$ cat src/rtl/cpu_types_pkg.sv
// Shared types for the fetch front end: machine word, fetch FSM states and
// the {instruction, PC+4} pair handed to decode.
package cpu_types_pkg;

  localparam int unsigned WORD_W = 32;

  typedef logic [WORD_W-1:0] word_t;

  typedef enum logic [1:0] {
    FETCH  = 2'd0,
    HOLD   = 2'd1,
    SQUASH = 2'd2,
    HALTED = 2'd3
  } fetch_state_t;

  localparam word_t PC_STEP = word_t'(4);

  typedef struct packed {
    word_t instr;
    word_t npc;
  } fetch_pair_t;

endpackage

$ cat src/rtl/fetch_skid_buf.sv
// One-entry skid register that parks a fetched {instr, npc} pair while the
// decode latch is stalled.
module fetch_skid_buf
  import cpu_types_pkg::*;
(
  input  logic        clk,
  input  logic        rst,
  input  logic        load_i,
  input  logic        clear_i,
  input  fetch_pair_t data_i,
  output logic        valid_o,
  output fetch_pair_t data_o
);

  logic        valid_q;
  fetch_pair_t data_q;

  // Clear wins over load so a redirect never leaves a stale entry behind.
  always_ff @(posedge clk or posedge rst) begin
    if (rst) begin
      valid_q <= 1'b0;
      data_q  <= '0;
    end else if (clear_i) begin
      valid_q <= 1'b0;
    end else if (load_i) begin
      valid_q <= 1'b1;
      data_q  <= data_i;
    end
  end

  assign valid_o = valid_q;
  assign data_o  = data_q;

endmodule

$ cat src/rtl/fetch_stage.sv
// IF stage: owns the PC, issues instruction reads and hands {instr, PC+4}
// to the decode latch, absorbing stalls, redirects and halt.
module fetch_stage
  import cpu_types_pkg::*;
#(
  parameter logic [31:0] PC_INIT = 32'h0000_0000
) (
  input  logic        CLK,
  input  logic        RST,
  output logic        imemREN,
  output logic [31:0] imemaddr,
  input  logic        ihit,
  input  logic [31:0] imemload,
  output logic [31:0] instru,
  output logic [31:0] nPC,
  output logic        fvalid,
  input  logic        deen,
  input  logic        redirect,
  input  logic [31:0] redirect_pc,
  input  logic        halt,
  output logic        flush
);

  fetch_state_t state_q, state_d;
  word_t        pc_q, pc_d;
  word_t        sq_addr_q, sq_addr_d;
  word_t        pc_plus4;
  word_t        redir_pc;

  logic         buf_load, buf_clear, buf_valid;
  fetch_pair_t  buf_din, buf_dout;

  assign pc_plus4 = pc_q + PC_STEP;
  assign redir_pc = redirect_pc & ~word_t'(3);
  assign buf_din  = '{instr: imemload, npc: pc_plus4};

  fetch_skid_buf u_skid (
    .clk     (CLK),
    .rst     (RST),
    .load_i  (buf_load),
    .clear_i (buf_clear),
    .data_i  (buf_din),
    .valid_o (buf_valid),
    .data_o  (buf_dout)
  );

  always_ff @(posedge CLK or posedge RST) begin
    if (RST) begin
      state_q   <= FETCH;
      pc_q      <= PC_INIT;
      sq_addr_q <= PC_INIT;
    end else begin
      state_q   <= state_d;
      pc_q      <= pc_d;
      sq_addr_q <= sq_addr_d;
    end
  end

  // Next state and outputs; everything stays quiet while RST is held.
  always_comb begin
    state_d   = state_q;
    pc_d      = pc_q;
    sq_addr_d = sq_addr_q;
    imemREN   = 1'b0;
    imemaddr  = pc_q;
    instru    = '0;
    nPC       = '0;
    fvalid    = 1'b0;
    flush     = 1'b0;
    buf_load  = 1'b0;
    buf_clear = 1'b0;

    if (!RST) begin
      unique case (state_q)
        FETCH: begin
          imemREN = 1'b1;
          if (halt) begin
            state_d = HALTED;
          end else if (redirect) begin
            flush     = 1'b1;
            buf_clear = 1'b1;
            pc_d      = redir_pc;
            // An outstanding read cannot be cancelled; wait it out in SQUASH.
            if (!ihit) begin
              sq_addr_d = pc_q;
              state_d   = SQUASH;
            end
          end else if (ihit) begin
            pc_d = pc_plus4;
            if (deen) begin
              fvalid = 1'b1;
              instru = imemload;
              nPC    = pc_plus4;
            end else begin
              buf_load = 1'b1;
              state_d  = HOLD;
            end
          end
        end

        HOLD: begin
          if (halt) begin
            state_d = HALTED;
          end else if (redirect) begin
            flush     = 1'b1;
            buf_clear = 1'b1;
            pc_d      = redir_pc;
            state_d   = FETCH;
          end else begin
            fvalid = buf_valid;
            instru = buf_dout.instr;
            nPC    = buf_dout.npc;
            if (deen) begin
              buf_clear = 1'b1;
              state_d   = FETCH;
            end
          end
        end

        SQUASH: begin
          imemREN  = 1'b1;
          imemaddr = sq_addr_q;
          if (halt) begin
            state_d = HALTED;
          end else if (redirect) begin
            flush = 1'b1;
            pc_d  = redir_pc;
          end else if (ihit) begin
            state_d = FETCH;
          end
        end

        HALTED: begin
        end

        default: state_d = FETCH;
      endcase
    end
  end

endmodule
$ cat config.mk
export PLATFORM = asap7
export DESIGN_NAME = fetch_stage
export DESIGN_NICKNAME = d
export VERILOG_FILES = /design/src/rtl/cpu_types_pkg.sv /design/src/rtl/fetch_skid_buf.sv /design/src/rtl/fetch_stage.sv
export SDC_FILE = /design/constraint.sdc
export NUM_CORES = 1
export LEC_CHECK = 0
export ABC_AREA = 1
export BUFFER_PORTS_ARGS = -buffer_cell BUFx2_ASAP7_75t_R
export CAP_MARGIN = 10
export CORE_MARGIN = 1.2
export CORE_UTILIZATION = 51
export CORNER = BC
export DETAILED_ROUTE_END_ITERATION = 10
export GPL_TIMING_DRIVEN = 0
export PLACE_DENSITY_LB_ADDON = 0.15
export SLEW_MARGIN = 10
export SYNTH_ARGS = -nofsm -noshare
export SYNTH_HDL_FRONTEND = slang
export SYNTH_SLANG_ARGS = --single-unit
$ cat constraint.sdc
# times in ps, capacitances in fF
create_clock -name CLK -period 605 [get_ports CLK]
set_input_delay 181.5 -clock CLK [delete_from_list [all_inputs] [get_ports CLK]]
set_output_delay 181.5 -clock CLK [all_outputs]
set_load 0.5 [all_outputs]
[After elaboration in Yosys (flattened, before gate mapping)]
Index checks and enable logic that the tools add are counted.
W data, S select, Z words.
Storage, ports and cells
  RAM bits: 0
  output and inout bits: 99
  word-level logic and storage cells: 96
  memories: 0
  ROM bits: 0
  bits in latches: 0
  register bits after elaboration: 131
Cells by class
  equal/unequal tests: 12
  shift-type cells: 0
  bitwise gates (word level): 4
  $lt $le $gt $ge: 0
  $mul: 0
  mux-type cells: 62
  reductions and logical operators: 11
  divide/modulo/power cells: 0
  $add $sub $neg: 1
Operators by type and width (count)
  $mux W32: 21
  $pmux W32 S2: 3
  $add A32 B3 Y32 const B: 1
  $mux W1: 24
  $mux W2: 11
  $ne A4 B4 Y1 const B: 4
  $ne A3 B3 Y1 const B: 3
  $reduce_and A8 Y1: 1
  $pmux W2 S3: 1
  $reduce_and A6 Y1: 1
  $reduce_and A5 Y1: 1
  $ne A2 B2 Y1 const B: 2
  $not A1 Y1: 4
  $pmux W1 S2: 2
  $reduce_bool A2 Y1: 2
  $reduce_or A2 Y1: 2
  $reduce_bool A3 Y1: 1
  $reduce_or A3 Y1: 1
  $eq A2 B1 Y1 const B: 1
  $eq A2 B2 Y1 const B: 1
  $logic_not A2 Y1: 1
  $ne A2 B1 Y1 const B: 1
  $reduce_and A2 Y1: 1

[Depth between registers and ports, before layout]
Gate-level depths: netlist of the first run.
  word-level depth: 8
  depth in mapped cells: 9
  gate-level depth less buffers: 8

[By module]
A second synthesis of the first run with hierarchy kept.
Second synthesis, totals
  cell total of the unflattened synthesis: 1038
  area total of the unflattened synthesis: 136.513 sq um
By module, submodules not included
  fetch_stage: instances 1, cells each 683, area an instance 81.225 sq um, sequential area each 23.503 sq um
  fetch_skid_buf: instances 1, cells each 355, area an instance 55.287 sq um, sequential area each 24.640 sq um

[Worst setup path after synthesis of the first run]
No wires, ideal clock.
  kind: input port to output port
  start point: input port RST
  end point: output port instru[25]
  arrival: 386.1 ps
  setup slack: 37.4 ps
  buffers on the path: 1
  stages: 3
  path through: INVx1 > BUFx2 > AND2x2
Between the ends
  word-level cells in the longest chain between the ends: 1
Ends and longest elaborated chain
  from (decl): RTL line fetch_stage.sv:9  | input logic RST,
  $mux W32: RTL line fetch_stage.sv:73  | if (!RST) begin
  to (decl): RTL line fetch_stage.sv:14  | output logic [31:0] instru,
No other way between the ends.

[Worst setup path in the final report of the first run]
  start point: input port redirect
  end point: output port instru[6]
Between the ends
  word-level cells in the longest chain between the ends: 4
Ends and longest elaborated chain
  from (decl): RTL line fetch_stage.sv:18  | input logic redirect,
  $mux W32, on equally long branches: RTL line fetch_stage.sv:104, fetch_stage.sv:79
  $mux W32, on equally long branches: RTL line fetch_stage.sv:102, fetch_stage.sv:77
  $pmux W32 S2 *: RTL line fetch_stage.sv:74  | unique case (state_q)
  $mux W32 *: RTL line fetch_stage.sv:73
Mark *: on every way between the ends. The rest lies on a longest branch, timed or not.

==> results.md, run 1 <==
* Design area at 153 um2
* Yosys warns at 1
* Die H at 18.2 um
* Comb power frac at 7.7%
* Worst Tran Pin Value at 134 ps
* Power density of the placed cells at 4080 nW/um2
* RSZ-0062 raised after global routing: no
* Most common cell after layout, fill and taps aside: BUFx2
* Crit Path Class: primary input to output port
* Nets at 1348
* Crit path max fanout at 10
* Psw at 178 uW
* Crit path cell chain: BUFx3 > INVx1 > AND4x1 > BUFx3 > BUFx2 > AO32x1 > AND2x2 > BUFx2
* Most frequent cells in the layout: BUFx2, DFFASRHQNx1, TIEHIx1
* Netlist cell types at 37
* Final setup viols at 0
* Sequential element share of the synthesized area at 37.3%
* Post-place instance area at 148 um2
* CTS tree: built
* Largest delay contributor family on the critical path: buffers and inverters
* Worst clock skew at 3.91 ps
* Final hold vios at 0
* Critical Path Source Type: primary input
* Worst skew pair latency at 63 ps
* Hold WC Path Type: register to register
* Die outline area at 330 um2
* Total wire length at 3120 um
* Critical Path RT at 424 ps
* Final HPWL DP at 2420 um
* I/O Pins at 169
* Global Route Usage Sum at 11.5%
* Bufs and invs on worst path at 5
* Ys async rst share at 100%
* Pre-antenna DRT Iters at 4
* Reg clk slew, reported paths at 12 ps
* Wire per inst at 2.22 um
* Diode count at 0
* Tcrit/Tclk final at 87.5%
* Post-Syn Instances at 970
* Vias in the first global route at 9268
* CTS HTree Levels at 4
* CP max stage delay at 33 ps
* Largest net degree at the start of global routing at 51
* Area grow syn2layout at 20.7%
* Power share of the clock group at 54.4%
* Run status: finished, final reports clean
* Residual DRC count at 0
* Rel. slew slack at 58.1%
* Core outline area at 242 um2
* Mapped cell area at 127 um2
* Post_cts resized at 0
* Total gr overflow at 0
* Port Buffers at 160
* CTS buffer count at 17
* CP arrival at 348 ps
* Register bit count reported by yosys at 125
* Max IR drop VDD at 0.00301 V
* Die X at 18.2 um
* Iter 0 DRT Violations at 209
* CP Capture Type: output port
* Initial Util at 52.5%
* DR vias/cell at 7.20
* CP max stage cell: AND4x1
* Most used DFF post-synth: DFFASRHQNx1
* Internal power at 447 uW
* Fin Setup TNS at 0 ps
* Setup Fix Bufs, Post-CTS at 0
* Rows at 57
* ANT nets after route at 0
* Post-layout power at 625 uW
* Max clock buf depth at 2
* Cts hold-fix bufs at 0
* Number of max-cap violations at 0
* CTS Root Cell: BUFx4
* Tmin final at 529 ps
* FMAX at 1.89 GHz
* Clock Sinks at 125
* Leak at 0.0948 uW
* Mean Syn Cell Area at 0.131 um2
* Flop pwr share at 37.9%
* Switching share of power at 28.5%
* Ratio of cells with drive above 1 in the final layout at 32.9%
* Via count at 10100
* GP Congestion at 0.611
* First-pass GRT wire length at 4810 um
* Slew Viols, Final at 0
==> flip-flops by register name (all words and copies together) (netlist names) <==
register / cells
pc_q: 30
sq_addr_q: 30
state_q: 2
u_skid.data_o: 62
u_skid.valid_o: 1
==> per-stage QoR <==
step           instances  setup WS [ps]  utilization [%]  hold slack [ps]
2_1_floorplan       1097           37.4                -             35.8
3_3_place_gp        1371          -35.8             61.0             36.9
3_5_place_dp        1373           77.9             61.3             37.2
4_1_cts             1405           78.2             63.3             37.4
5_1_grt             1405           69.1             63.3             38.5
6_report            1405           75.5             63.3             37.1
==> per-layer routing <==
metal	track usage [%]	up-vias	routed length (um)
M7	0	-	0
M5	3.01	2	124
M6	0	0	0
M2	28.1	5526	1150
M1	-	3727	-
M4	3.46	123	384
M3	22.2	745	1460
==> kinds of logic after synthesis <==
logic type / after synthesis / share of synthesized area, %
and+or+nand+nor: 378 / 28.9
AOI/OAI and AO/OA: 285 / 23.5
DFF: 125 / 37.3
buffers and inverters: 163 / 8.04
xor gates and xnor gates: 17 / 2.15
other: 2 / 0.0689
==> final cells by class <==
type / instances / area [um2]
buffer: 76 / 6.30
clock buffer: 21 / 4.02
clock inverter: 11 / 0.991
fill: 1409 / 88.7
inverter: 87 / 3.92
multi-input combinational: 680 / 69.3
sequential: 125 / 47.4
tap: 114 / 3.32
tie: 129 / 5.64
timing repair buffer: 162 / 12.3
==> power groups by stage <==
stage | sequential, uW | clock [uW] | combinational, uW
after global placement | 244 | 0 | 45.8
after global routing | 237 | 353 | 51.3
final | 237 | 340 | 48.4
after CTS | 237 | 343 | 48.0
after floorplan | 243 | 0 | 30.7
after detailed placement | 242 | 0 | 47.9
==> path summary, 6_finish.rpt <==
path	from	end	slack, ps	depth (start not counted)
min	u_skid.data_o[27]	u_skid.data_o[27]	37	1
min in group asynchronous	RST	u_skid.data_o[48]	163	3
max reg2reg	pc_q[2]	u_skid.data_o[26]	378	8
max in group asynchronous	RST	sq_addr_q[19]	352	4
min reg2reg	u_skid.data_o[27]	u_skid.data_o[27]	37	1
max	redirect	instru[6]	76	8
==> Yosys cell counts (2+ instances only) <==
master	count	share of area, %
DFFASRHQNx1	125	37
NOR2x1	114	7.9
AO21x1	112	7.7
NAND2x1	93	6.4
INVx1	83	2.9
AND2x2	68	4.7
BUFx2	51	2.9
OAI21x1	45	4.1
OA21x2	40	3.2
AOI21x1	38	3.5
AND3x1	35	2.4
AO32x1	32	2.9
BUFx3	20	1.4
OR5x1	18	1.7
XOR2x2	16	2.0
NAND3x1	14	1.8
NOR3x1	11	1.4
AOI22x1	9	1.0
NAND2x2	9	1.0
NOR2x2	7	0.80
OAI22x1	6	0.69
OR2x2	4	0.28
AND2x4	3	0.34
BUFx6f	3	0.34
INVx2	2	0.092
(Power assumes the default switching activity.)
==> run 2: changes to the inputs <==
--- a/config.mk
+++ b/config.mk
@@ -5,7 +5,6 @@
 export SDC_FILE = /design/constraint.sdc
 export NUM_CORES = 1
 export LEC_CHECK = 0
-export ABC_AREA = 1
 export BUFFER_PORTS_ARGS = -buffer_cell BUFx2_ASAP7_75t_R
 export CAP_MARGIN = 10
 export CORE_MARGIN = 1.2
@@ -18,3 +17,4 @@
 export SYNTH_ARGS = -nofsm -noshare
 export SYNTH_HDL_FRONTEND = slang
 export SYNTH_SLANG_ARGS = --single-unit
+export TNS_END_PERCENT = 20
==> results.md, run 2 <==
* Run status: finished, final reports clean
* Ys async rst share at 100%
* Initial Util at 52.3%
* CP most frequent cell: BUFx2
* Setup ws final at 72.1 ps
* Fin Setup TNS at 0 ps
* Compound-gate portion of the synthesized area at 23.8%
* Diode count at 0
* Largest delay contributor family on the critical path: buffers and inverters
* Worst hold endpoint: sq_addr_q[4]
* First-pass GRT wire length at 4540 um
* Slew Viols, Final at 0
* CP max stage cell: AND4x1
* I/O Pins at 169
* Pre-antenna DRT Iters at 4
* Setup WS pre-CTS at 75.1 ps
* FF/Latch Area at 47.4 um2
* Worst clock skew at 3.84 ps
* Most frequent cells in the layout: BUFx2, DFFASRHQNx1, TIEHIx1
* Tmin final at 533 ps
* ANT nets after route at 0
* Yosys top cell area share at 40.3%
* Rows at 55
* Critical R2R Capture: u_skid.valid_o
* Max IR drop VDD at 0.00354 V
* Final setup viols at 0
* Area grow syn2layout at 22.9%
* Rel. slew slack at 77.2%
* CTS Root Cell: BUFx4
* CP max stage delay at 39 ps
* Power density of the placed cells at 9460 nW/um2
* Yosys warns at 1
* Post-synthesis adder-cell area fraction at 0%
* M4 usage at 3.21%
* Max clock buf depth at 2
* CTS tree: built
* Crit Path Class: primary input to output port
* Total gr overflow at 0
* CTS HTree Levels at 4
* Iter 0 DRT Violations at 244
* Post-synthesis xor/xnor area fraction at 3.41%
* Port Buffers at 161
* Multi-input logic area at 59.2 um2
* Register-to-Register Path Depth at 9
* Number of max-cap violations at 0
* CP Capture Type: output port
* Tcrit/Tclk final at 88.1%
* Mean Syn Cell Area at 0.134 um2
* Largest net degree at the start of global routing at 41
* RSZ-0062 raised after global routing: no
* Ranking of synthesized cells by area: DFFASRHQNx1, AND2x2, AOI21x1
* Core outline area at 225 um2
* Ratio of cells with drive above 1 in the final layout at 41.7%
* Yosys top cell by area: DFFASRHQNx1
* Largest family of logic cells by synthesized area: compound AO/OA/AOI/OAI gates
* Die H at 17.6 um
* Post-layout power at 1370 uW
* Leak at 0.0852 uW
* Reg clk slew, reported paths at 13 ps
* Hold WC Path Type: register to register
* CTS buffer count at 17
* Via count at 9535
* Total wire length at 3010 um
* GP Congestion at 0.593
* DR vias/cell at 7.28
* Hold_sp: sq_addr_q[4]
* Vias in the first global route at 8429
* Worst Tran Pin Value at 72.8 ps
* Final HPWL DP at 2270 um
* Worst skew pair latency at 63 ps
* Simple-gate share of the synthesized area at 23.2%
* Reg-to-Reg Start: state_q[0]
* Final core utilization at 64.3%
* Register bit count reported by yosys at 125
* Die X at 17.6 um
* Bufs and invs on worst path at 4
* Critical Path RT at 424 ps
* Hold Path Stages at 1
* Residual DRC count at 0
* Final hold vios at 0
* Setup Fix Bufs, Post-CTS at 0
* Clock Sinks at 125
* Fill count at 1250
* Die outline area at 309 um2
* R2r setup slk at 340 ps
* Grt M2 use at 28.5%
* M3 Usage GRT at 22.7%
* Critical Path Source Type: primary input
* Mapped cell area at 117 um2
* Netlist cell types at 34
* Crit path max fanout at 10
* Most frequent cell after synthesis: DFFASRHQNx1
* Max reg flops at 62
* Post-Syn Instances at 877
* Nets at 1257
* CP arrival at 351 ps
* Synth top cells by count: DFFASRHQNx1, INVx1, AND2x2, BUFx2, OA21x2
* Post-route insts no fill at 1309
* Post_cts resized at 0
* Placed instance count at 1278
* Cts hold-fix bufs at 0
* Wire per inst at 2.30 um
* Most common cell after layout, fill and taps aside: BUFx2
* Sequential element share of the synthesized area at 40.3%
* Crit path cell chain: BUFx2 > INVx1 > AND4x1 > AND2x2 > BUFx2 > AO32x1 > BUFx2
* GRT Max-Usage Layer: M2
* Most used DFF post-synth: DFFASRHQNx1
* FMAX at 1.88 GHz
* Global Route Usage Sum at 11.7%
-- run 2: changes by cell type in the layout (fill, tap and decap cells not counted), sizes merged, moves of 16 or more --
cell	change
OAI21	-38
NOR2	-110
OR4	+19
AO22	+42
NAND2	-67
OA21	+16
BUF	+19
AO21	-68
OR3	+40
OR2	+33
-- run 2: cells by family after synthesis --
family / Yosys count
buffers and inverters: 179
XOR/XNOR: 25
AO/OA/AOI/OAI: 250
other: 2
AND/OR/NAND/NOR: 296
flip-flops: 125
-- run 2: how the worst max path moves through the flow --
stage	to	cells past startpoint	start
final	nPC[30]	7	halt
after global routing	instru[22]	6	RST
after detailed placement	nPC[30]	7	halt
after global placement	instru[26]	5	RST
after floorplan	instru[22]	4	RST
after CTS	nPC[30]	7	halt
-- run 2: area by class of cell --
cell class | count | area share (%)
Buffer | 89 | 4.72
Tie cell | 129 | 3.91
Sequential cell | 125 | 32.8
Inverter | 90 | 2.73
Clock inverter | 6 | 0.384
Multi-Input combinational cell | 571 | 41.0
Clock buffer | 25 | 3.36
Timing Repair Buffer | 164 | 8.80
Tap cell | 110 | 2.22
-- run 2: metrics by stage --
step | instance area, um2 | hold slack (ps)
finish | 144 | 39.1
global route | 144 | 40.5
CTS | 144 | 39.3
detailed placement | 139 | 39.0
global placement | 138 | 38.5
floorplan | 123 | 37.7
-- run 2: report_power, final --
part | total (uW) | leakage, uW | switching [uW] | internal [uW]
logic | 561 | 0.0660 | 291 | 270
registers | 436 | 0.0142 | 58.1 | 378
clock network | 368 | 0.00501 | 139 | 229
-- run 2: routing by layer --
| layer | routed length [um] | part of all wire [%] |
|---|---|---|
| M2 | 1090 | 36 |
| M3 | 1420 | 47 |
| M4 | 374 | 12 |
| M5 | 113 | 3.8 |
| M6 | 0 | 0 |
| M7 | 0 | 0 |
==> run 3: changes to the inputs <==
--- a/config.mk
+++ b/config.mk
@@ -13,6 +13,7 @@
 export DETAILED_ROUTE_END_ITERATION = 10
 export GPL_TIMING_DRIVEN = 0
 export PLACE_DENSITY_LB_ADDON = 0.15
+export RECOVER_POWER = 100
 export SLEW_MARGIN = 10
 export SYNTH_ARGS = -nofsm -noshare
 export SYNTH_HDL_FRONTEND = slang
==> results.md, run 3 (same netlist as run 2, synthesis figures left out) <==
* Critical Path RT at 424 ps
* Max IR drop VDD at 0.00354 V
* Tmin final at 544 ps
* Ratio of cells with drive above 1 in the final layout at 41.7%
* Final hold vios at 0
* Post-route insts no fill at 1309
* Setup WS pre-CTS at 75.1 ps
* Die H at 17.6 um
* CP arrival at 362 ps
* Area grow syn2layout at 22.5%
* Cts hold-fix bufs at 0
* M3 WL post-DR at 1420 um
* Rel. slew slack at 52.3%
* Residual DRC count at 0
* Via count at 9540
* First-pass GRT wire length at 4540 um
* Final core utilization at 64.1%
* Final HPWL DP at 2270 um
* Total wire length at 3010 um
* Rows at 55
* Post_cts resized at 0
* Diode count at 0
* CTS Root Cell: BUFx4
* DR vias/cell at 7.29
* Hold WC Path Type: register to register
* Core outline area at 225 um2
* Hold_sp: sq_addr_q[4]
* R2r setup slk at 340 ps
* GP Congestion at 0.593
* Final setup viols at 0
* Wire per inst at 2.30 um
* Worst skew pair latency at 63 ps
* M4 Routed Length at 375 um
* Post-place instance area at 139 um2
* CTS HTree Levels at 4
* Setup Fix Bufs, Post-CTS at 0
* Crit Path Class: primary input to output port
* FMAX at 1.84 GHz
* Tcrit/Tclk final at 89.8%
* Most frequent cells in the layout: BUFx2, DFFASRHQNx1, TIEHIx1
* Number of max-cap violations at 0
* Run status: finished, final reports clean
* Die X at 17.6 um
* Max Used Layer: M5
* Pre-antenna DRT Iters at 4
* Total gr overflow at 0
* Iter 0 DRT Violations at 241
* Die outline area at 309 um2
* Fill count at 1256
* CP Launch Point: RST
* Max clock buf depth at 2
* Clock Sinks at 125
* FF/Latch Area at 47.4 um2
* Reg clk slew, reported paths at 13 ps
* Largest net degree at the start of global routing at 41
* I/O Pins at 169
* CP Capture Type: output port
* Nets at 1257
* Leak at 0.0846 uW
* ANT nets after route at 0
* Global Route Usage Sum at 11.7%
* Power density of the placed cells at 9490 nW/um2
* Reg-to-Reg Start: state_q[0]
* Critical Path Source Type: primary input
* Placed instance count at 1278
* Port Buffers at 161
* Worst clock skew at 4.02 ps
* Max reg flops at 62
* Design area at 144 um2
* Slew Viols, Final at 0
* Vias in the first global route at 8429
* Crit path max fanout at 37
* Worst Tran Pin Value at 153 ps
* Initial Util at 52.3%
* RSZ-0062 raised after global routing: no
* CTS buffer count at 17
* Most common cell after layout, fill and taps aside: BUFx2
* CTS tree: built
* M2 WL at 1100 um
* Setup ws final at 61.5 ps
* Multi-input logic area at 59.2 um2
==> run 3: cell types whose count changed in the layout (fill, tap and decap cells not counted) <==
cell / before / now
BUFx2: 244 / 247
BUFx16f: 3 / 1
BUFx3: 4 / 3
==> run 3: power by group <==
group          total, uW  switching, uW  internal, uW
clock                368            139           229
sequential           437           58.2           378
combinational        560            291           269
total               1360            488           876
==> run 3: critical path, stage by stage <==
cell     delay [ps]
BUFx2            21
INVx1            24
BUFx2            51
BUFx16f          35
AND2x2           23
BUFx2            13
==> run 3: worst paths after layout <==
kind,cells after the start,endpoint
worst max-delay path,6,instru[22]
worst min-delay path,1,sq_addr_q[4]
worst max register to register,9,u_skid.valid_o
worst min register to register,1,sq_addr_q[4]
max in group asynchronous,5,pc_q[21]
min in group asynchronous,3,u_skid.data_o[12]
==> run 3: layer usage <==
layer | vias to the layer above | GRT usage, %
M1 | 3488 | -
M2 | 5163 | 28.5
M3 | 768 | 22.7
M4 | 121 | 3.21
M5 | 0 | 3.22
M6 | 0 | 0
M7 | - | 0
==> run 3: layout make-up <==
type / instances / area share (%)
clock inverters: 6 / 0.385
tie cells: 129 / 3.92
inverters: 90 / 2.74
plain buffers: 89 / 4.72
flip-flops and latches: 125 / 32.9
well taps: 110 / 2.23
clock buffers: 25 / 3.38
multi-input cells: 571 / 41.2
repair buffers: 164 / 8.49
==> run 3: metrics by stage <==
step | setup TNS, ps | power [uW] | hold slack, ps
2_1_floorplan | 0 | 869 | 37.7
3_3_place_gp | -509 | 992 | 38.5
3_5_place_dp | 0 | 997 | 39.0
4_1_cts | 0 | 1360 | 39.3
5_1_grt | 0 | 1410 | 40.5
6_report | 0 | 1360 | 39.1
